--- config.mk ---
export PLATFORM = asap7
export DESIGN_NAME = uart_io_ctrl
export DESIGN_NICKNAME = d
export VERILOG_FILES = /design/src/rtl/uart_io_ctrl.sv
export SDC_FILE = /design/constraint.sdc
export NUM_CORES = 1
export LEC_CHECK = 0
export BUFFER_PORTS_ARGS = -buffer_cell BUFx2_ASAP7_75t_R
export CAP_MARGIN = 0
export CORE_MARGIN = 0.5
export CORE_UTILIZATION = 60
export CORNER = BC
export CTS_CLUSTER_DIAMETER = 8
export DETAILED_ROUTE_END_ITERATION = 16
export GPL_TIMING_DRIVEN = 1
export PLACE_DENSITY = 0.9
export SETUP_SLACK_MARGIN = 10.0
export SYNTH_ARGS = -nofsm -noshare
export SYNTH_HDL_FRONTEND = slang
export SYNTH_SLANG_ARGS = --single-unit
--- constraint.sdc ---
# times in ps, capacitances in fF
create_clock -name clk -period 575 [get_ports clk]
set_clock_uncertainty 15 [all_clocks]
set_input_delay 115 -clock clk [delete_from_list [all_inputs] [get_ports clk]]
set_output_delay 115 -clock clk [all_outputs]
set_load 3 [all_outputs]
--- src/rtl/uart_io_ctrl.sv ---
// rtl/uart_io_ctrl.sv - UART byte bridge: exec writes serialised MSB-first to tx, rx bytes assembled into reads
// Define UART_IO_WQUEUE_EN for the WQ_DEPTH-entry write queue; otherwise a single entry is held until sent.
module uart_io_ctrl #(
  parameter int WQ_DEPTH  = 4,
  parameter int RXQ_DEPTH = 16
) (
  input  logic        clk,
  input  logic        rst,
  input  logic        uart_wenable,
  input  logic [1:0]  uart_wsz,
  input  logic [31:0] uart_wd,
  output logic        uart_wdone,
  input  logic        uart_renable,
  input  logic [1:0]  uart_rsz,
  output logic [31:0] uart_rd,
  output logic        uart_rdone,
  output logic [7:0]  tx_data,
  output logic        tx_valid,
  input  logic        tx_ready,
  input  logic [7:0]  rx_data,
  input  logic        rx_valid,
  output logic        rx_overflow
);

  function automatic logic [1:0] last_idx(input logic [1:0] sz);
    case (sz)
      2'b00:   return 2'd0;
      2'b01:   return 2'd1;
      default: return 2'd3;
    endcase
  endfunction

  logic        head_valid;
  logic [31:0] head_data;
  logic [1:0]  head_last;
  logic [1:0]  tx_bcnt;
  logic [1:0]  byte_sel;
  logic        tx_fire;
  logic        tx_pop;

  assign tx_fire  = head_valid && tx_ready;
  assign tx_pop   = tx_fire && (tx_bcnt == head_last);
  assign byte_sel = head_last - tx_bcnt;
  assign tx_valid = head_valid;

  always_comb begin
    tx_data = 8'h00;
    if (head_valid) begin
      case (byte_sel)
        2'd0:    tx_data = head_data[7:0];
        2'd1:    tx_data = head_data[15:8];
        2'd2:    tx_data = head_data[23:16];
        default: tx_data = head_data[31:24];
      endcase
    end
  end

`ifdef UART_IO_WQUEUE_EN
  localparam int WQ_AW = $clog2(WQ_DEPTH);
  localparam logic [WQ_AW:0] WQ_FULL = (WQ_AW+1)'(WQ_DEPTH);

  logic [31:0]      wq_data [WQ_DEPTH];
  logic [1:0]       wq_last [WQ_DEPTH];
  logic [WQ_AW-1:0] wq_wptr;
  logic [WQ_AW-1:0] wq_rptr;
  logic [WQ_AW:0]   wq_count;
  logic             wq_full;
  logic             wq_push;
  logic [31:0]      push_data;
  logic [1:0]       push_last;
  logic             pend_valid;
  logic [31:0]      pend_data;
  logic [1:0]       pend_last;

  assign head_valid = (wq_count != '0);
  assign head_data  = wq_data[wq_rptr];
  assign head_last  = wq_last[wq_rptr];
  assign wq_full    = (wq_count == WQ_FULL);

  // A parked request has priority; new requests are not issued while one is parked.
  always_comb begin
    wq_push   = 1'b0;
    push_data = uart_wd;
    push_last = last_idx(uart_wsz);
    if (pend_valid) begin
      wq_push   = !wq_full;
      push_data = pend_data;
      push_last = pend_last;
    end else begin
      wq_push = uart_wenable && !wq_full;
    end
  end

  always_ff @(posedge clk) begin
    if (wq_push) begin
      wq_data[wq_wptr] <= push_data;
      wq_last[wq_wptr] <= push_last;
    end
  end

  always_ff @(posedge clk) begin
    if (rst) begin
      wq_wptr    <= '0;
      wq_rptr    <= '0;
      wq_count   <= '0;
      pend_valid <= 1'b0;
      pend_data  <= '0;
      pend_last  <= '0;
      tx_bcnt    <= '0;
      uart_wdone <= 1'b0;
    end else begin
      uart_wdone <= wq_push;
      if (wq_push) wq_wptr <= wq_wptr + 1'b1;
      if (tx_fire) begin
        if (tx_pop) begin
          tx_bcnt <= '0;
          wq_rptr <= wq_rptr + 1'b1;
        end else begin
          tx_bcnt <= tx_bcnt + 2'd1;
        end
      end
      wq_count <= wq_count + (WQ_AW+1)'(wq_push) - (WQ_AW+1)'(tx_pop);
      if (!pend_valid && uart_wenable && wq_full) begin
        pend_valid <= 1'b1;
        pend_data  <= uart_wd;
        pend_last  <= last_idx(uart_wsz);
      end else if (pend_valid && wq_push) begin
        pend_valid <= 1'b0;
      end
    end
  end
`else
  logic        ent_valid;
  logic [31:0] ent_data;
  logic [1:0]  ent_last;
  logic        ent_load;

  assign head_valid = ent_valid;
  assign head_data  = ent_data;
  assign head_last  = ent_last;
  // Queue depth has no meaning here; the term is constant true.
  assign ent_load   = uart_wenable && !ent_valid && (WQ_DEPTH > 0);

  always_ff @(posedge clk) begin
    if (rst) begin
      ent_valid  <= 1'b0;
      ent_data   <= '0;
      ent_last   <= '0;
      tx_bcnt    <= '0;
      uart_wdone <= 1'b0;
    end else begin
      uart_wdone <= tx_pop;
      if (tx_fire) tx_bcnt <= tx_pop ? 2'd0 : tx_bcnt + 2'd1;
      if (ent_load) begin
        ent_valid <= 1'b1;
        ent_data  <= uart_wd;
        ent_last  <= last_idx(uart_wsz);
      end else if (tx_pop) begin
        ent_valid <= 1'b0;
      end
    end
  end
`endif

  localparam int RX_AW = $clog2(RXQ_DEPTH);
  localparam logic [RX_AW:0] RX_FULL = (RX_AW+1)'(RXQ_DEPTH);

  typedef enum logic [1:0] {RD_IDLE, RD_COLLECT, RD_DONE} rd_state_t;

  rd_state_t        rd_state;
  logic [1:0]       rd_cnt;
  logic [1:0]       rd_last;
  logic [23:0]      rd_acc;
  logic [7:0]       rxq_mem [RXQ_DEPTH];
  logic [RX_AW-1:0] rxq_wptr;
  logic [RX_AW-1:0] rxq_rptr;
  logic [RX_AW:0]   rxq_count;
  logic             rxq_full;
  logic             rxq_empty;
  logic             rxq_push;
  logic             rxq_pop;
  logic [7:0]       rxq_head;

  assign rxq_full  = (rxq_count == RX_FULL);
  assign rxq_empty = (rxq_count == '0);
  assign rxq_head  = rxq_mem[rxq_rptr];
  assign rxq_pop   = (rd_state == RD_COLLECT) && !rxq_empty;
  assign rxq_push  = rx_valid && (!rxq_full || rxq_pop);

  always_ff @(posedge clk) begin
    if (rxq_push) rxq_mem[rxq_wptr] <= rx_data;
  end

  always_ff @(posedge clk) begin
    if (rst) begin
      rxq_wptr    <= '0;
      rxq_rptr    <= '0;
      rxq_count   <= '0;
      rx_overflow <= 1'b0;
    end else begin
      if (rxq_push) rxq_wptr <= rxq_wptr + 1'b1;
      if (rxq_pop)  rxq_rptr <= rxq_rptr + 1'b1;
      rxq_count <= rxq_count + (RX_AW+1)'(rxq_push) - (RX_AW+1)'(rxq_pop);
      if (rx_valid && !rxq_push) rx_overflow <= 1'b1;
    end
  end

  // Bytes shift in from the low end so the first byte read ends up most significant.
  always_ff @(posedge clk) begin
    if (rst) begin
      rd_state   <= RD_IDLE;
      rd_cnt     <= '0;
      rd_last    <= '0;
      rd_acc     <= '0;
      uart_rd    <= '0;
      uart_rdone <= 1'b0;
    end else begin
      case (rd_state)
        RD_IDLE: begin
          uart_rdone <= 1'b0;
          if (uart_renable) begin
            rd_last  <= last_idx(uart_rsz);
            rd_cnt   <= '0;
            rd_acc   <= '0;
            rd_state <= RD_COLLECT;
          end
        end
        RD_COLLECT: begin
          if (rxq_pop) begin
            rd_acc <= {rd_acc[15:0], rxq_head};
            rd_cnt <= rd_cnt + 2'd1;
            if (rd_cnt == rd_last) begin
              uart_rd    <= {rd_acc, rxq_head};
              uart_rdone <= 1'b1;
              rd_state   <= RD_DONE;
            end
          end
        end
        RD_DONE: begin
          uart_rdone <= 1'b0;
          rd_state   <= RD_IDLE;
        end
        default: rd_state <= RD_IDLE;
      endcase
    end
  end

endmodule

-- Yosys cells after proc, flatten, opt, wreduce, memory -nomap -nowiden
Memories as Yosys holds them, arrays and structs flattened. A register that Yosys moved wholly into a read port is not among the register bits.
Cells that the tools add are included.
- add/subtract/negate cells: 7
- multipliers: 0
- divide/modulo/power cells: 0
- magnitude comparators: 0
- equal/unequal tests: 12
- shift-type cells: 0
- muxes and demuxes: 24
- bitwise logic cells: 0
- reduce and logical (&&, ||, !) cells: 25
- operators with widths (kind ; number):
    24-bit 2-to-1 mux ; 2
    24-bit one-hot mux with 2 select lines ; 1
    8-bit one-hot mux with 3 select lines ; 1
    2-bit one-hot mux with 2 select lines ; 4
    2-bit 2-to-1 mux ; 6
    3-bit AND reduction ; 4
    4-bit by 1-bit adder with 4-bit output, second input constant ; 2
    2-bit by 1-bit equality test with 1-bit output, second input constant ; 4
    2-bit zero test ; 4
    4-bit 2-to-1 mux ; 2
    8-bit 2-to-1 mux ; 1
    1-bit logical AND ; 6
    1-bit 2-to-1 mux ; 6
    2-bit nonzero test ; 3
    5-bit by 1-bit adder with 5-bit output ; 1
    5-bit equality test, second input constant ; 1
    5-bit zero test ; 1
    5-bit by 1-bit subtractor with 5-bit output ; 1
    2-bit by 1-bit adder with 2-bit output, second input constant ; 2
    2-bit equality test ; 2
    2-bit equality test, second input constant ; 2
    1-bit zero test ; 4
    2-bit inequality test, second input constant ; 2
    2-bit by 1-bit inequality test with 1-bit output, second input constant ; 1
    5 further kinds ; 5
- flip-flop bits (word level): 115
- bits in latches: 0
- RAM bits: 128
- ROM bits: 0
- input bits: 50
- logic and storage cells: 84
- memories kept: 1
- memories (memory ; words ; bits a word ; rd ports ; clocked after memory_dff ; wr ports ; RTL line ; text):
    rxq_mem ; 16 ; 8 ; 1 ; 1 ; 1 ; 174 ; logic [7:0] rxq_mem [RXQ_DEPTH];

-- Longest topological paths before layout
- depth after elaboration: 7
- mapped depth: 11
- depth with buffers taken out: 10

-- Least setup slack after synthesis
No wires, ideal clock.
- path kind: input -> register
- start point: input port rx_valid
- end point: register rxq_count[4]
- setup time: 15.0 ps
- data arrival time: 282.4 ps
- slack: 262.6 ps
- cell stages on the path: 10
- buffers on the path: 1
- path through: INVx1 BUFx3 OR3x2 AOI21x1 FAx1 OR4x1 INVx1 AO21x1 XNOR2x2 AND2x2
- word-level cells in the longest chain between the ends: 3
- ends and longest elaborated chain (element ; RTL line ; text):
    start, declared ; 21 ; input logic rx_valid,
    1-bit logical AND ; 188 ; assign rxq_push = rx_valid && (!rxq_full || rxq_pop);
    5-bit by 1-bit adder with 5-bit output ; 203 ; rxq_count <= rxq_count + (RX_AW+1)'(rxq_push) - (RX_AW+1)'(rxq_pop);
    5-bit by 1-bit subtractor with 5-bit output ; 203 ;
    end signal, assigned ; 203 ;
    end, declared ; 177 ; logic [RX_AW:0] rxq_count;
No other way between the ends.
A chain may end at the register's enable or synchronous reset.

-- Worst setup path in the final report
- start point: register tx_bcnt[0]
- end point: output port tx_data[7]
- word-level cells in the longest chain between the ends: 4
- ends and longest elaborated chain (element ; RTL line ; text):
    start, declared ; 36 ; logic [1:0] tx_bcnt;
    start signal, assigned ; 153 ; if (tx_fire) tx_bcnt <= tx_pop ? 2'd0 : tx_bcnt + 2'd1;
    2-bit subtractor * ; 43 ; assign byte_sel = head_last - tx_bcnt;
    2-bit equality test (tied with other cells) ; 49 ; case (byte_sel)
    8-bit one-hot mux with 3 select lines * ; 49 ;
    8-bit 2-to-1 mux * ; 48 ; if (head_valid) begin
    end, declared ; 17 ; output logic [7:0] tx_data,
Every way passes the cells marked *; elsewhere a longest branch is shown, timed or not.

==> results.py <==
metrics = {
    "outcome": {
        "status": "finished, final reports clean",
    },
    "worst_setup_path": {
        "crit_chain": "XNOR2x2 -> NAND2x1 -> OA222x2 -> AOI21x1 -> BUFx2",
        "cp.required_ps": 445,
        "cpPeakStageDelay_ps": 59,
        "start_kind": "flip-flop",
        "end_kind": "output pin",
        "worstSetupPathType": "reg2out",
        "cp.arrival_ps": 269,
        "path_max_fanout": 10,
        "cp_slowest_cell": "DFFHQNx1",
        "rrSetupSlack_ps": 225,
    },
    "place": {
        "postPlaceCellArea_um2": 163,
        "dp_cells": 1314,
        "pre_cts_ws_ps": 232,
        "gp_congestion": 0.569,
        "dp_hpwl_um": 1890,
        "port_buffers": 93,
    },
    "timing": {
        "period_needed_ps": 399,
        "hold_slack_ps": 27.6,
        "rsz0062_at_grt": "false",
        "worstMarginPinSlew_ps": 229,
        "final-hold-violation-count": 0,
        "worst_slack_ps": 176,
        "final_max_slew_viol_count": 0,
        "fin_setup_tns_ps": 0,
        "fmax_mhz": 2510,
        "max_slew_margin": 0.283,
        "post-route-period-util": 0.694,
        "setup_viol": 0,
    },
    "clocking": {
        "cts_num_sinks": 247,
        "clkLatencyLatePin_ps": 73,
        "root_buffer": "BUFx4",
        "cts_tree": "built",
        "cts_hold_buf": 0,
        "clk_pin_slew_ps": 13,
        "cts_buffers": 28,
        "cts_post_setup_buffers_inserted": 0,
        "htree_num_levels": 1,
        "clk_path_buf_depth": 3,
        "cts.repair.resized": 0,
    },
    "synthesis": {
        "synth-main-ff-cell": "DFFHQNx1",
        "syn-instance-count": 1196,
        "yosysSeqAreaShare": 0.445,
        "syn_area_um2": 162,
        "syn_nets": 1247,
        "yosys_register_bits": 247,
        "synth_cell_type_count": 32,
        "async_flop_share": 0,
        "postSynthAreaPerCell_um2": 0.135,
        "yosys_warnings": 1,
    },
    "floorplanning": {
        "die_y_um": 17.4,
        "die_w_um": 17.4,
        "core-area_um2": 265,
        "start_util": 0.610,
        "dieArea_um2": 303,
        "fp-row-count": 60,
        "ios": 94,
    },
    "cells_and_area": {
        "drive_gt1_frac": 0.396,
        "final_cell_count_no_fill": 1358,
        "num_antenna_cells": 0,
        "final_nets": 1275,
        "final_area_um2": 169,
        "area_growth_pct": 4.49,
    },
    "power": {
        "peakVddDrop_v": 0.00622,
        "p_leak_nw": 106,
        "power_density_mw_per_mm2": 12200,
    },
    "grt": {
        "grt_max_degree": 71,
        "gr-total-overflow": 0,
        "grt_usage": 0.113,
        "grt_pass1_vias": 9249,
        "grt_pass1_wl_um": 4580,
    },
    "route": {
        "m3_length_um": 1360,
        "num_vias": 10600,
        "routed_wl_um": 2890,
        "drt_iter0_markers": 318,
        "top_layer": "M5",
        "wire_per_inst_um": 2.13,
        "dr.pass1.iters": 4,
        "via_per_inst": 7.78,
        "ant_nets": 0,
        "wl_m2_um": 1120,
        "wl_m4_um": 337,
        "drc": 0,
    },
    "min_path": {
        "hp-class": "reg2reg",
    },
    "run": {
        "cap_violations": 0,
    },
}
==> cells in the mapped netlist (14+ instances only) <==
cell / instances / area [um^2]
OA21x2: 137 / 14.0
BUFx2: 47 / 3.43
OA33x2: 16 / 2.33
BUFx3: 23 / 2.01
AND2x2: 24 / 2.10
OAI22x1: 24 / 3.50
AOI21x1: 14 / 1.63
OA211x2: 133 / 15.5
INVx1: 118 / 5.16
NAND2x1: 276 / 24.1
DFFHQNx1: 247 / 72.0
OR3x1: 26 / 2.27
==> area by class of cell <==
class	count	area [um^2]
tap	120	3.50
clock buffer	44	6.20
fill	1285	96.0
timing repair buffer	96	7.10
multi-input combinational	733	75.0
sequential	247	72.1
inverter	118	5.18
==> final timing paths <==
path,from,endpoint,cells after the start
worst max register to register,flip-flop,uart_rd[2],5
worst max-delay path,tx_bcnt[0],tx_data[7],5
worst min-delay path,rd_acc[4],rd_acc[4],1
worst min register to register,rd_acc[4],rd_acc[4],1
==> report_power, final <==
group | internal (W) | total (W) | switching, W
Clock | 0.000263 | 0.000482 | 0.000219
Sequential | 0.000852 | 0.000968 | 0.000116
Combinational | 0.000320 | 0.000610 | 0.000290
==> placed cells by master, fill, tap and decap left out, types with 9 or more instances in the layout <==
cell type and instances:
NAND2x1 275, DFFHQNx1 246, OA21x2 137, OA211x2 133
INVx1 117, BUFx2 105, OR3x1 26, BUFx8 26
AND2x2 24, OAI22x1 24, OA33x2 16, AOI21x1 14
OR2x2 13, AO21x1 13, AND3x1 12, XNOR2x2 9
OR4x1 9
==> sequential cells by signal, summed over array words and instances (netlist names), 2 cells and up, named ones only <==
| name | flops |
|---|---|
| rd_acc | 24 |
| rxq_wptr | 4 |
| ent_last | 2 |
| uart_rd | 32 |
| ent_data | 32 |
| rxq_count | 5 |
| rd_state | 2 |
| rd_last | 2 |
| rxq_rptr | 4 |
| rd_cnt | 2 |
| tx_bcnt | 2 |
| rxq_mem | 128 |
==> cells by family (layout without fill, tap and decap cells) <==
group	count (synthesis)	after routing	synth area share
flip-flops	247	247	0.445
adder cells (fa/ha/maj)	1	1	0.00126
XOR/XNOR	11	11	0.0109
AND/OR/NAND/NOR	373	373	0.205
AO/OA/AOI/OAI	348	348	0.246
buffers and inverters	216	258	0.0915
==> critical path, delay by kind of cell (launching register included) <==
kind            cells  cell delay, ps
flops               1              59
compound gates      2              47
xor+xnor            1              34
simple gates        1              31
buf+inv             1              21
==> through the flow <==
step | util | power (W)
2_1_floorplan | - | 0.00152
3_3_place_gp | 0.614 | 0.00158
3_5_place_dp | 0.614 | 0.00159
4_1_cts | 0.638 | 0.00206
5_1_grt | 0.638 | 0.00211
6_report | 0.638 | 0.00206
==> per-layer routing <==
layer	vias up	GRT usage
M4	98	0.0242
M3	681	0.219
M5	0	0.0207
M6	0	0
M7	-	0
M2	5700	0.289
M1	4082	-
Note: power is estimated with default switching activity, not from simulation.
